**src/rtl/fmul36_pkg.sv**
```systemverilog
// Shared number-format definitions for the 36-bit float multiplier interface.
package fmul36_pkg;

    localparam int WIDTH    = 36;
    localparam int SIGN_BIT = 35;
    localparam int EXP_MSB  = 34;
    localparam int EXP_LSB  = 24;
    localparam int EXP_W    = EXP_MSB - EXP_LSB + 1;
    localparam int FRAC_W   = 24;
    localparam int EXP_BIAS = 1023;
    localparam logic [EXP_W-1:0] EXP_MAX = 11'h7ff;

    // Field view of one 36-bit value: {sign, exponent, fraction}.
    typedef struct packed {
        logic              sign;
        logic [EXP_W-1:0]  expo;
        logic [FRAC_W-1:0] frac;
    } fmul36_t;

    // Result classification, ordered {nan, inf, zero}.
    typedef struct packed {
        logic nan;
        logic inf;
        logic zero;
    } fmul36_flags_t;

    // Exponent-driven classification; subnormals count as zero.
    function automatic fmul36_flags_t f_classify(input fmul36_t v);
        fmul36_flags_t f;
        f.zero = (v.expo == '0);
        f.inf  = (v.expo == EXP_MAX) && (v.frac == '0);
        f.nan  = (v.expo == EXP_MAX) && (v.frac != '0);
        return f;
    endfunction

endpackage

```
**src/rtl/fmul36_result_fifo.sv**
```systemverilog
// Synchronous result FIFO with occupancy count; head data reads as zero when empty.
module fmul36_result_fifo
    import fmul36_pkg::*;
#(
    parameter int P_DEPTH   = 4,
    parameter int P_DEPTH_N = 2
) (
    input  logic                 clk,
    input  logic                 rst,
    input  logic                 clr,
    input  logic                 push,
    input  logic                 pop,
    input  logic [WIDTH-1:0]     din,
    output logic [WIDTH-1:0]     dout,
    output logic [P_DEPTH_N:0]   count,
    output logic                 full,
    output logic                 empty
);

    logic [WIDTH-1:0]     mem [P_DEPTH];
    logic [P_DEPTH_N-1:0] wr_ptr;
    logic [P_DEPTH_N-1:0] rd_ptr;
    logic                 do_push;
    logic                 do_pop;

    assign full    = (count == (P_DEPTH_N+1)'(P_DEPTH));
    assign empty   = (count == '0);
    assign do_push = push & ~full;
    assign do_pop  = pop & ~empty;
    assign dout    = empty ? '0 : mem[rd_ptr];

    // Storage array; no reset needed because the head is masked while empty.
    always_ff @(posedge clk) begin
        if (do_push) mem[wr_ptr] <= din;
    end

    // Pointers wrap naturally at the power-of-two depth; count tracks occupancy.
    always_ff @(posedge clk or posedge rst) begin
        if (rst) begin
            wr_ptr <= '0;
            rd_ptr <= '0;
            count  <= '0;
        end else if (clr) begin
            wr_ptr <= '0;
            rd_ptr <= '0;
            count  <= '0;
        end else begin
            if (do_push) wr_ptr <= wr_ptr + 1'b1;
            if (do_pop)  rd_ptr <= rd_ptr + 1'b1;
            case ({do_push, do_pop})
                2'b10:   count <= count + 1'b1;
                2'b01:   count <= count - 1'b1;
                default: count <= count;
            endcase
        end
    end

endmodule

```
**src/rtl/fmul36_issue_ctrl.sv**
```systemverilog
// Issue controller: one-entry operand register, credit-limited issue to the
// multiplier, result FIFO with classification, sticky unexpected-result flag.
// Handshake: on every port a transfer happens at a rising edge where the
// request/valid is 1 and the matching busy is 0.
module fmul36_issue_ctrl
    import fmul36_pkg::*;
#(
    parameter int P_DEPTH   = 4,
    parameter int P_DEPTH_N = 2
) (
    input  logic             iCLOCK,
    input  logic             iRESET,
    input  logic             iRESET_SYNC,
    input  logic             iOP_REQ,
    output logic             oOP_BUSY,
    input  logic [WIDTH-1:0] iOP_A,
    input  logic [WIDTH-1:0] iOP_B,
    output logic             oMUL_REQ,
    input  logic             iMUL_BUSY,
    output logic [WIDTH-1:0] oMUL_A,
    output logic [WIDTH-1:0] oMUL_B,
    input  logic             iMUL_VALID,
    output logic             oMUL_BUSY,
    input  logic [WIDTH-1:0] iMUL_DATA,
    output logic             oRES_VALID,
    input  logic             iRES_BUSY,
    output logic [WIDTH-1:0] oRES_DATA,
    output logic [2:0]       oRES_FLAGS,
    output logic             oERR_UNEXPECTED
);

    localparam int CNT_W = P_DEPTH_N + 1;
    localparam logic [CNT_W:0] DEPTH_LIM = (CNT_W+1)'(P_DEPTH);

    logic              op_valid;
    logic [WIDTH-1:0]  op_a;
    logic [WIDTH-1:0]  op_b;
    logic [CNT_W-1:0]  outstanding;
    logic [CNT_W-1:0]  fifo_count;
    logic              fifo_full;
    logic              fifo_empty;
    logic [CNT_W:0]    occupancy;
    logic              credit_ok;
    logic              op_fire;
    logic              issue_fire;
    logic              res_fire;
    logic              capture;
    logic              unexpected;
    logic              pop;
    logic              err;

    // Credit covers both results still in the multiplier and results queued,
    // so the FIFO can always absorb every result that is owed.
    assign occupancy  = {1'b0, outstanding} + {1'b0, fifo_count};
    assign credit_ok  = (occupancy < DEPTH_LIM);

    assign oMUL_REQ   = op_valid & credit_ok;
    assign issue_fire = oMUL_REQ & ~iMUL_BUSY;
    assign oOP_BUSY   = op_valid & ~issue_fire;
    assign op_fire    = iOP_REQ & ~oOP_BUSY;
    assign oMUL_A     = op_a;
    assign oMUL_B     = op_b;

    assign oMUL_BUSY  = fifo_full;
    assign res_fire   = iMUL_VALID & ~oMUL_BUSY;
    assign capture    = res_fire & (outstanding != '0);
    assign unexpected = res_fire & (outstanding == '0);

    assign oRES_VALID = ~fifo_empty;
    assign pop        = oRES_VALID & ~iRES_BUSY;
    assign oERR_UNEXPECTED = err;
    assign oRES_FLAGS = f_classify(oRES_DATA);

    // Operand register: refill allowed in the same cycle the held pair issues.
    always_ff @(posedge iCLOCK or posedge iRESET) begin
        if (iRESET) begin
            op_valid <= 1'b0;
            op_a     <= '0;
            op_b     <= '0;
        end else if (iRESET_SYNC) begin
            op_valid <= 1'b0;
            op_a     <= '0;
            op_b     <= '0;
        end else if (op_fire) begin
            op_valid <= 1'b1;
            op_a     <= iOP_A;
            op_b     <= iOP_B;
        end else if (issue_fire) begin
            op_valid <= 1'b0;
        end
    end

    // In-flight counter: +1 per issue, -1 per accepted result.
    always_ff @(posedge iCLOCK or posedge iRESET) begin
        if (iRESET) begin
            outstanding <= '0;
        end else if (iRESET_SYNC) begin
            outstanding <= '0;
        end else begin
            case ({issue_fire, capture})
                2'b10:   outstanding <= outstanding + 1'b1;
                2'b01:   outstanding <= outstanding - 1'b1;
                default: outstanding <= outstanding;
            endcase
        end
    end

    // Sticky flag for results the controller never asked for; data is dropped.
    always_ff @(posedge iCLOCK or posedge iRESET) begin
        if (iRESET)           err <= 1'b0;
        else if (iRESET_SYNC) err <= 1'b0;
        else if (unexpected)  err <= 1'b1;
    end

    fmul36_result_fifo #(
        .P_DEPTH   (P_DEPTH),
        .P_DEPTH_N (P_DEPTH_N)
    ) u_fifo (
        .clk   (iCLOCK),
        .rst   (iRESET),
        .clr   (iRESET_SYNC),
        .push  (capture),
        .pop   (pop),
        .din   (iMUL_DATA),
        .dout  (oRES_DATA),
        .count (fifo_count),
        .full  (fifo_full),
        .empty (fifo_empty)
    );

endmodule

```
**config.mk**
```make
export PLATFORM = ihp-sg13g2
export DESIGN_NAME = fmul36_issue_ctrl
export DESIGN_NICKNAME = d
export VERILOG_FILES = /design/src/rtl/fmul36_pkg.sv /design/src/rtl/fmul36_result_fifo.sv /design/src/rtl/fmul36_issue_ctrl.sv
export SDC_FILE = /design/constraint.sdc
export NUM_CORES = 1
export LEC_CHECK = 0
export ABC_CLOCK_PERIOD_IN_PS = 1900
export BUFFER_PORTS_ARGS = -buffer_cell sg13g2_buf_1
export CAP_MARGIN = 20
export CORE_MARGIN = 20
export CORE_UTILIZATION = 55
export DETAILED_ROUTE_END_ITERATION = 10
export PLACE_DENSITY = 0.84
export SLEW_MARGIN = 10
export SYNTH_ARGS = -nofsm -noshare
export SYNTH_HDL_FRONTEND = slang
export SYNTH_SLANG_ARGS = --single-unit
export TNS_END_PERCENT = 10
```
**constraint.sdc**
```tcl
create_clock -name iCLOCK -period 1.9 [get_ports iCLOCK]
set_input_delay 0.095 -clock iCLOCK [delete_from_list [all_inputs] [get_ports iCLOCK]]
set_output_delay 0.095 -clock iCLOCK [all_outputs]
set_load 0.005 [all_outputs]
```
==> metrics.md, run 1 <==
| Metric | Value |
|---|---|
| CORE AREA | 34800 um^2 |
| Fill count | approximately 1500 |
| Area grow syn2layout | 21.0% |
| Critical path's slowest cell | mux4_1 |
| Clk Latency, worst-skew pair | between 0.2 and 0.3 ns |
| Cell taking the most area after synthesis | dfrbpq_1 |
| Register area | approximately 11000 um^2 |
| TritonCTS clock tree | done |
| Flop pwr share | 0.564 |
| Max-cap violations | 0 |
| PwrDens | about 620 nW/um^2 |
| Achievable Freq | about 550 MHz |
| Top cells by area, synth | dfrbpq_1, mux2_1, mux4_1 |
| Final Max Slew Viols | 0 |
| Final Util | 0.679 |
| Die area | 52100 um^2 |
| WS Path Type | flop to primary output |
| CTS max path bufs | 3 |
| Cell Int Power | approximately 12000 uW |
| Post-layout min period | 1.81 ns |
| Antenna cells | 0 |
| Worst Path Required | 1.80 ns |
| Clock group share of total power | 0.287 |
| Post-synth top area share | 0.573 |
| Syn Inst Count | just over 800 |
| Clock Sinks | 228 |
| Avg Synthesized Cell Area | 24.0 um^2 |
| Vias in the first global route | 8027 |
| DRT Wirelength | 39100 um |
| Cts bufs inserted | 38 |
| Routed len/inst | about 31 um |
| Clock Skews | approximately 0.0064 ns |
| Status | finished clean |
| Total track usage | 0.0988 |
| Pin count of the biggest net entering global routing | 9 |
| Worst vdd ir | 10700 uV |
| Worst EP arrival | 1.72 ns |
| I/O Pins | approximately 230 |
| Slew headroom | 0.873 |
| Critical Path Max Stage Delay | approximately 0.30 ns |
| Routed Antenna Nets | 0 |
| Post-layout instance area | 23600 um^2 |
| CP startpoint kind | flop |
| Initial antenna violation count | 0 |
| Routed vias/inst | around 5.8 |
| Pre-antenna DRT Iters | 5 |
| Fin. Hold Viols | 0 |
| Leak | approximately 0.87 uW |
| Multi-input gate area | 6750 um^2 |
| Die Width | 228 um |
| Sequential area share after synthesis | 0.573 |
| Least-Margin Pin Slew | around 0.32 ns |
| Crit-path cells | buf_2, buf_4, mux4_1, and2_1, nor4_1, nor2b_1, buf_1 |
| Yosys warnings | 1 |
| Synth Register Bits | around 230 |
| First-pass GRT wire length | 58700 um |
| Initial Util | 0.561 |
| Netlist Area Pre-Place | between 15000 and 20000 um^2 |
| Worst hold path type | primary input to flop |
| DRT iter0 DRCs | roughly 350 |
| RD Place Congestion | between 0.6 and 0.7 |
| Fraction of layout cells with a size suffix above 1 | 0.0544 |
| Switching pwr | 2740 uW |
| DR vias | 7400 |
| Post-synth cell types | 33 |
| Die H | around 230 um |
| Htree depth | 3 |
| Max-fanout violation count | 0 |
| # rows | 49 |
| CTS root buf | buf_8 |
| # nets final | 1381 |
| Power share of the combinational group | 0.149 |
| RSZ-0062 raised after global routing | true |
| Post-DP HPWL | between 30000 and 40000 um |
| Tap cell count | 0 |
| Setup Viol. Count Final | 0 |
| Sw Share | 0.187 |
| Clock transition at path regs | 0.03 ns |
| Port-buffer cells | 230 |
| Placed inst area | between 20000 and 25000 um^2 |
| Total grt overflow | 0 |
| Period utilization | 0.953 |
| DRC viols | 0 |
| Crit-path max FO | 8 |
| CP endpoint kind | primary output |
==> cells by family after synthesis <==
| group | Yosys count | share of synthesized area |
|---|---|---|
| flops | 228 | 0.573 |
| mux | 182 | 0.206 |
| simple gates | 167 | 0.0782 |
| buf+inv | 140 | 0.0831 |
| compound gates | 88 | 0.0547 |
| xor+xnor | 6 | 0.00447 |
| other cells | 1 | 0.000372 |
==> flip-flops by register name, summed over array words and instances, names as in the netlist <==
register / count
oERR_UNEXPECTED: 1
oMUL_A: 36
oMUL_B: 36
op_valid: 1
outstanding: 3
u_fifo.count: 3
u_fifo.mem: 144
u_fifo.rd_ptr: 2
u_fifo.wr_ptr: 2
==> what timing repair did <==
action | 4_1_cts | 5_1_grt
cloned | 0 | 0
pin swaps | 1 | 3
setup buffers | 0 | 3
hold buffers | 0 | 1
setup endpoints to repair | 5 | 3
hold endpoints to repair | 0 | 1
resized for setup | 15 | 7
==> power groups by stage <==
stage | sequential (uW) | clock, uW | combinational, uW
after detailed placement | 8320 | 0 | 2080
after CTS | 8280 | 4230 | 2140
after global routing | 8350 | 4390 | 2360
after global placement | 8300 | 0 | 2010
after floorplan | 8140 | 0 | 1720
final | 8280 | 4210 | 2190
==> area by class of cell <==
class / instances / area share
clock buffer: 41 / 0.0705
clock inverter: 1 / 0.000461
inverter: 80 / 0.0185
multi-input combinational: 443 / 0.286
sequential: 228 / 0.474
tie: 144 / 0.0443
timing repair buffer: 331 / 0.106
==> cells in the mapped netlist <==
cell        n
o21ai_1     5
nand2_1     6
dfrbpq_1  228
nand2b_1    1
nor2_1     17
or2_1       1
inv_1      80
nand2_2     1
or4_1       1
tiehi       1
buf_16     11
nor2_2      1
mux2_1    146
buf_1      16
nand3_1     4
mux4_1     36
a21oi_1     9
a221oi_1    1
a21o_1     72
buf_4       7
buf_2      10
xnor2_1     4
a22oi_1     1
nor4_1      8
nand3b_1    2
nand4_1     3
nor2b_1     6
buf_8      16
nor3_2      1
and2_1     37
xor2_1      2
nor3_1     76
nor2b_2     2
==> path summary, 6_finish.rpt <==
kind                       slack [ns]  cells after the start          endpoint        startpoint
setup reg to reg                 0.21                      9        oMUL_B[28]    outstanding[1]
hold / removal                   0.03                      4        oMUL_A[32]         iOP_A[32]
setup / recovery                 0.09                      7     oRES_FLAGS[0]  u_fifo.rd_ptr[0]
max in group asynchronous        1.23                      4  u_fifo.rd_ptr[0]            iRESET
min in group asynchronous        0.13                      2        oMUL_B[24]            iRESET
hold reg to reg                  0.30                      2   oERR_UNEXPECTED   oERR_UNEXPECTED
==> worst max-delay path: cells and delay by family (launching register included) <==
family / cells / cell delay, ns
buf+inv: 3 / 0.50
flops: 1 / 0.22
mux: 1 / 0.30
simple gates: 3 / 0.40
==> cells in the final DEF, fill, tap and decap left out <==
master and n:
nor4_2 5, nor2_2 1, buf_4 5, nand3_1 4
nand2_2 1, nand2b_1 1, mux2_1 146, a21o_1 72
buf_8 12, nor4_1 3, and2_1 37, tiehi 144
xor2_1 2, dlygate4sd3_1 1, buf_1 315, or4_1 1
buf_16 32, nor2b_1 6, xnor2_1 4, nor3_2 1
inv_4 1, nand4_1 3, a22oi_1 1, a221oi_1 1
nor3_1 76, nor2_1 17, nor2b_2 2, buf_2 7
dfrbpq_1 226, nand2_1 6, inv_1 80, nand3b_1 2
or2_1 1, dfrbpq_2 2, mux4_1 36, o21ai_1 5
a21oi_1 9
==> stage by stage <==
step	instances	hold slack [ns]	total power (uW)	setup TNS, ns	setup slack [ns]
after floorplan	955	0.210	9860	0	0.142
after global placement	1222	0.271	10300	0	0.116
after CTS	1264	0.00168	14600	0	0.000483
after detailed placement	1222	0.291	10400	0	0.0255
after global routing	1268	0.00160	15100	-0.143	-0.0704
final	1268	0.0295	14700	0	0.0897
==> routing by layer <==
layer	routed length (um)	up-vias	track usage	part of all wire
Metal1	-	3820	-	-
Metal2	20700	3455	0.251	0.53
Metal3	17400	125	0.153	0.45
Metal4	999	0	0.00161	0.026
Metal5	0	-	0	0
(Power assumes the default switching activity.)
==> run 2: changes to the inputs <==
- CORE_UTILIZATION: 55 -> 56
- HOLD_SLACK_MARGIN: unset -> 0.15
- PLACE_DENSITY: 0.84 -> 0.85
- SYNTH_HIERARCHICAL: unset -> 1
==> run 2 against run 1 <==
  * Cell area up 9.6%
  * Highest routed layer is now Metal5
  * Power rose by 2.1%
  * Largest power group unchanged
  * Global-route usage rose by 2.4 points
  * Die area shrank 0.40%
==> metrics.md, run 2 <==
| Metric | Value |
|---|---|
| Tap cell count | 0 (unchanged) |
| Vias in the first global route | 8819 (+9.9%) |
| Pin count of the biggest net entering global routing | 9 (unchanged) |
| Slew headroom | 0.841 (-0.0316) |
| First-pass GRT wire length | 71600 um (+22%) |
| Clock Sinks | 228 (unchanged) |
| Synth cell count leaders | dfrbpq_1, mux2_1, inv_1 |
| Clock Skews | 0.00838 ns (+0.00194 ns) |
| Hold_ws | 0.159 ns (+0.129 ns) |
| Final Max Slew Viols | 0 (unchanged) |
| Max-fanout violation count | 0 (unchanged) |
| CP endpoint kind | primary output |
| Die area | 51900 um^2 (-0.40%) |
| CP startpoint kind | flop |
| Fin. Hold Viols | 0 (unchanged) |
| RD Place Congestion | 0.576 (-10%) |
| Post-synth top area share | 0.565 (-0.00747) |
| PwrDens | 579 nW/um^2 (-6.9%) |
| Port-buffer cells | 230 (unchanged) |
| Routed Antenna Nets | 0 (unchanged) |
| Ys flop type | dfrbpq_1 |
| Worst vdd ir | 7260 uV (-32%) |
| Top reg by flops | u_fifo/mem |
| Avg Synthesized Cell Area | 24.1 um^2 (+0.46%) |
| Status | finished clean |
| Total grt overflow | 0 (unchanged) |
| Die Width | 228 um (-0.20%) |
| Register area | 11200 um^2 (unchanged) |
| Post-DP HPWL | 30900 um (+1.3%) |
| Top cells by area, synth | dfrbpq_1, mux2_1, mux4_1 |
| Metal3 wire len | 20700 um (+19%) |
| Netlist Area Pre-Place | 19800 um^2 (+1.3%) |
| Yosys warnings | 4 (+3) |
| Fraction of layout cells with a size suffix above 1 | 0.0747 (+0.0203) |
| Initial Util | 0.582 (+0.0207) |
| Setup Viol. Count Final | 0 (unchanged) |
| Clk Latency, worst-skew pair | 0.28 ns (about the same) |
| Leading cell types in the layout, fill and taps excluded | buf_1, dfrbpq_1, mux2_1 |
| CORE AREA | 34000 um^2 (-2.3%) |
| DR vias | 8694 (+17%) |
| CTS root buf | buf_8 |
| Area grow syn2layout | 30.9% |
| TritonCTS clock tree | done |
| Worst hold path type | primary input to asynchronous set/reset pin |
| Leak | 0.765 uW (-13%) |
| Die H | 228 um (-0.20%) |
| CTS max path bufs | 3 (unchanged) |
| Post-synth cell types | 37 (+12%) |
| DRT iter0 DRCs | 710 (+100%) |
| Clock transition at path regs | 0.03 ns (about the same) |
| Commonest non-fill, non-tap cell in the layout | buf_1 |
| Top-count cell post-synth | dfrbpq_1 |
| Fill count | 1113 (-25%) |
| Placed inst area | 22100 um^2 (+1.9%) |
| Multi-input gate area | 6910 um^2 (+2.3%) |
| Worst EP arrival | 1.70 ns (-0.02 ns) |
| Crit-path max FO | 6 (-2) |
| Synth Register Bits | 228 (unchanged) |
| Cts bufs inserted | 38 (unchanged) |
| DP Worst Slack | 0.160 ns (+0.135 ns) |
| Least-Margin Pin Slew | 0.398 ns (+0.0791 ns) |
| I/O Pins | 231 (unchanged) |
| Pre-antenna DRT Iters | 5 (unchanged) |
| Period utilization | 0.946 (-0.00684) |
| # nets final | 1505 (+9.0%) |
| Routed vias/inst | 6.25 (+7.0%) |
| RSZ-0062 raised after global routing | false |
| WS Path Type | flop to primary output |
| Routed len/inst | 35.4 um (+15%) |
| DRT Metal2 WL | 25000 um (+21%) |
| Syn Inst Count | 819 (+0.86%) |
| Post-layout min period | 1.80 ns (-0.0130 ns) |
| Routed wl Metal4 | 3580 um (+260%) |
| Max-cap violations | 0 (unchanged) |
| Max reg flops | 144 (unchanged) |
| Achievable Freq | 556 MHz (+0.72%) |
| Htree depth | 3 (unchanged) |
| Post-layout instance area | 25900 um^2 (+9.6%) |
| Sequential area share after synthesis | 0.565 (-0.00747) |
| DRC viols | 0 (unchanged) |
| Worst Path Required | 1.80 ns (about the same) |
| Antenna cells | 0 (unchanged) |
| Cell taking the most area after synthesis | dfrbpq_1 |
| Initial antenna violation count | 0 (unchanged) |
| # rows | 48 (-2.0%) |
| Setup TNS | 0 ns (unchanged) |
| DRT Wirelength | 49300 um (+26%) |
| Total track usage | 0.123 (+0.0237) |
| Setup slack after layout | 0.103 ns (+0.0130 ns) |
[run 2: changes by cell type in the layout (fill, tap and decap cells not counted), moves of 3 or more]
cell / change
nor3_2: +3
a21oi_1: -4
buf_2: +7
nand2b_1: +4
dlygate4sd3_1: +113
nor2b_1: +34
nor2_1: -5
buf_4: +3
buf_1: -19
and2_1: -32
nor2b_2: +4
buf_8: +10
[run 2: final timing paths]
kind,depth (start not counted),endpoint,startpoint,slack (ns)
min in group iCLOCK,5,u_fifo/rd_ptr[1],iRES_BUSY,0.22
hold / removal,2,oMUL_A[7],iRESET,0.16
setup / recovery,8,oRES_FLAGS[2],u_fifo/rd_ptr[0],0.10
setup reg to reg,9,u_fifo/mem[2][0],u_fifo/count[0],0.12
max in group asynchronous,4,oMUL_A[22],iRESET,1.13
hold reg to reg,1,oMUL_A[24],oMUL_A[24],0.31
[run 2: power by group]
part	total (uW)	switching, uW	internal [uW]
Clock	4260	1470	2800
Combinational	2260	798	1460
Sequential	8460	456	8010
[run 2: kinds of logic (layout without fill, tap and decap cells)]
| group | after synthesis | count (layout) | share of synthesized area |
|---|---|---|---|
| AO/OA/AOI/OAI | 86 | 86 | 0.0541 |
| XOR/XNOR | 5 | 5 | 0.00367 |
| other | 1 | 144 | 0.000367 |
| buffers and inverters | 141 | 571 | 0.0889 |
| flip-flops | 228 | 228 | 0.565 |
| multiplexers | 183 | 183 | 0.204 |
| AND/OR/NAND/NOR | 175 | 175 | 0.0830 |
[run 2: layer usage]
layer   share of wire  GRT usage
Metal5         0.0025          0
Metal4          0.072     0.0131
Metal3           0.42      0.178
Metal2           0.51      0.316
[run 2: repair_timing]
| item | 4_1_cts | 5_1_grt |
|---|---|---|
| gates resized for setup | 10 | 22 |
| setup buffers | 0 | 1 |
| hold endpoints to repair | 221 | 0 |
| pin swaps | 0 | 6 |
| setup endpoints to repair | 3 | 3 |
| hold buffers | 114 | 0 |
[run 2: stage by stage]
step | total power, uW | std cells | util
after floorplan | 9930 | 962 | -
after global placement | 10300 | 1235 | 0.652
after detailed placement | 10400 | 1235 | 0.652
after CTS | 14800 | 1391 | 0.758
after global routing | 15400 | 1392 | 0.762
final | 15000 | 1392 | 0.762
[run 2: worst max-delay path, cell delays in order, from the launching register on]
cell and delay [ns]:
dfrbpq_1 0.20, buf_2 0.14, buf_4 0.18, mux4_1 0.16, nor2b_1 0.16, nand4_1 0.17
nor3_2 0.19, nor2b_1 0.14, buf_1 0.09
[run 2: layout make-up]
class | instances | share of cell area
Clock buffer | 41 | 0.0643
Clock inverter | 1 | 0.000421
Inverter | 83 | 0.0177
Multi-Input combinational cell | 449 | 0.267
Sequential cell | 228 | 0.432
Tie cell | 144 | 0.0404
Timing Repair Buffer | 446 | 0.178
==> run 3: changes to the inputs <==
- PLACE_DENSITY: 0.85 -> unset
- PLACE_DENSITY_LB_ADDON: unset -> 0.08
==> run 3 against run 2 <==
  * Clock-buffer cell count unchanged
  * Register-to-register slack improved by 0.03 ns
  * Combinational power decreased by 5%
  * Largest cell class unchanged
  * Via count decreased by 7.4%
==> metrics.md, run 3 (same netlist as run 2, synthesis figures left out) <==
| Metric | Value |
|---|---|
| Htree depth | 3 (unchanged) |
| Routed Antenna Nets | 0 (unchanged) |
| Top reg by flops | u_fifo/mem |
| Final Max Slew Viols | 0 (unchanged) |
| Slew headroom | 0.860 (+0.0190) |
| Die Width | 228 um (unchanged) |
| Setup TNS | 0 ns (unchanged) |
| Vias in the first global route | 8526 (-3.3%) |
| Register area | 11200 um^2 (about the same) |
| # nets final | 1511 (+0.40%) |
| Worst vdd ir | 13500 uV (+86%) |
| PwrDens | 572 nW/um^2 (-1.2%) |
| # rows | 48 (unchanged) |
| Power after layout | 14800 uW (-1.3%) |
| Max-fanout violation count | 0 (unchanged) |
| CTS max path bufs | 3 (unchanged) |
| Total grt overflow | 0 (unchanged) |
| Die area | 51900 um^2 (unchanged) |
| RD Place Congestion | 0.561 (-2.7%) |
| Clock Sinks | 228 (unchanged) |
| CTS root buf | buf_8 |
| Flop pwr share | 0.569 (+0.004) |
| Period utilization | 0.944 (-0.00213) |
| Post-layout min period | 1.79 ns (-0.00404 ns) |
| Routed vias/inst | 5.76 (-7.8%) |
| Status | finished clean |
| Crit-path max FO | 5 (-1) |
| Worst Path Required | 1.80 ns (about the same) |
| Final Util | 0.761 (about the same) |
| Routed len/inst | 30.5 um (-14%) |
| Worst EP arrival | 1.70 ns (about the same) |
| Max reg flops | 144 (unchanged) |
| Die H | 228 um (unchanged) |
| Pre-antenna DRT Iters | 4 (-1) |
| TritonCTS clock tree | done |
| Fill count | 1259 (+13%) |
| Cell Int Power | 12200 uW (-0.37%) |
| Sw Share | 0.174 (-0.00762) |
| Fraction of layout cells with a size suffix above 1 | 0.0737 (-0.00104) |
| CP startpoint kind | flop |
| Area grow syn2layout | 30.9% (about the same) |
| RSZ-0062 raised after global routing | true |
| Achievable Freq | 558 MHz (+0.23%) |
| Critical path's slowest cell | dfrbpq_2 |
| DRT Wirelength | 42700 um (-14%) |
| Multi-input gate area | 6880 um^2 (-0.42%) |
| First-pass GRT wire length | 63200 um (-12%) |
| Crit-path cells | buf_2, buf_2, mux4_1, nor2b_1, nand3_1, nor3_2, nor2b_1, buf_1 |
| Least-Margin Pin Slew | 0.351 ns (-0.0475 ns) |
| Pin count of the biggest net entering global routing | 9 (unchanged) |
| DRC viols | 0 (unchanged) |
| Power share of the combinational group | 0.145 (-0.006) |
| Initial antenna violation count | 0 (unchanged) |
| I/O Pins | 231 (unchanged) |
| DR vias | 8053 (-7.4%) |
| CORE AREA | 34000 um^2 (unchanged) |
| Max-cap violations | 0 (unchanged) |
| Clock Skews | 0.00721 ns (-0.00117 ns) |
| Antenna cells | 0 (unchanged) |
| Switching pwr | 2570 uW (-5.4%) |
| Total track usage | 0.106 (-0.0164) |
| Cts bufs inserted | 38 (unchanged) |
| Initial Util | 0.582 (unchanged) |
| CP endpoint kind | primary output |
| Clock transition at path regs | 0.03 ns (about the same) |
| Leak | 0.737 uW (-3.7%) |
| Critical Path Max Stage Delay | 0.23 ns (+0.03 ns) |
| Setup Viol. Count Final | 0 (unchanged) |
| WS Path Type | flop to primary output |
| Post-DP HPWL | 29800 um (-3.4%) |
| DRT iter0 DRCs | 434 (-39%) |
| Commonest non-fill, non-tap cell in the layout | buf_1 |
| Leading cell types in the layout, fill and taps excluded | buf_1, dfrbpq_1, mux2_1 |
| Fin. Hold Viols | 0 (unchanged) |
| Clock group share of total power | 0.286 (+0.002) |
| Worst hold path type | primary input to asynchronous set/reset pin |
| Port-buffer cells | 230 (unchanged) |
| Tap cell count | 0 (unchanged) |
| Clk Latency, worst-skew pair | 0.29 ns (about the same) |
## run 3: changes by cell type in the layout (fill, tap and decap cells not counted)
cell / previous run / this run
nor2b_2: 6 / 4
nor2b_1: 40 / 42
dfrbpq_2: 2 / 4
dfrbpq_1: 226 / 224
nor4_2: 6 / 4
nor4_1: 5 / 7
buf_8: 22 / 15
buf_4: 8 / 7
buf_1: 296 / 301
buf_16: 33 / 35
buf_2: 14 / 21
## run 3: final timing paths
check                                  from  slack, ns          endpoint  depth (start not counted)
min reg2reg                 oERR_UNEXPECTED       0.28   oERR_UNEXPECTED                          2
max                        u_fifo/rd_ptr[0]       0.11     oRES_FLAGS[2]                          8
min in group iCLOCK               iRES_BUSY       0.21  u_fifo/rd_ptr[1]                          5
max reg2reg                  outstanding[1]       0.15         oMUL_A[5]                          9
min                                  iRESET       0.20   oERR_UNEXPECTED                          2
max in group asynchronous            iRESET       1.18        oMUL_A[12]                          4
## run 3: per-layer routing
metal / routed length [um] / GRT usage
Metal2: 21800 / 0.258
Metal3: 19900 / 0.173
Metal4: 1020 / 0.00289
Metal5: 12 / 0
## run 3: worst max-delay path, delay by kind of cell (launching register included)
kind | cells | cell delay [ns]
AND/OR/NAND/NOR | 4 | 0.54
multiplexers | 1 | 0.19
flip-flops | 1 | 0.23
buffers and inverters | 3 | 0.45
## run 3: area by class of cell
cell class,count,share of cell area
Tie cell,144,0.0404
Multi-Input combinational cell,449,0.266
Inverter,83,0.0177
Timing Repair Buffer,452,0.179
Clock inverter,1,0.000421
Sequential cell,228,0.432
Clock buffer,41,0.0644
## run 3: power groups by stage
stage	logic (uW)	registers, uW	clock network (uW)
2_1_floorplan	1630	8300	0
3_3_place_gp	1900	8460	0
3_5_place_dp	1920	8470	0
4_1_cts	2100	8420	4250
5_1_grt	2310	8500	4410
6_report	2140	8420	4230
## run 3: metrics by stage
| stage | hold WS, ns | cells | cell area [um^2] | worst slack [ns] |
|---|---|---|---|---|
| 2_1_floorplan | 0.148 | 962 | 20800 | 0.259 |
| 3_3_place_gp | 0.282 | 1234 | 22000 | 0.152 |
| 3_5_place_dp | 0.284 | 1234 | 22000 | 0.121 |
| 4_1_cts | 0.187 | 1390 | 25600 | 0.00387 |
| 5_1_grt | 0.206 | 1398 | 25900 | -0.0548 |
| 6_report | 0.197 | 1398 | 25900 | 0.107 |
## run 3: what timing repair did
item	CTS	global route
hold endpoints to repair	220	0
hold buffers	114	0
endpoints found under the setup margin	3	3
setup buffers	0	8
pin swaps	1	9
resized for setup	10	24
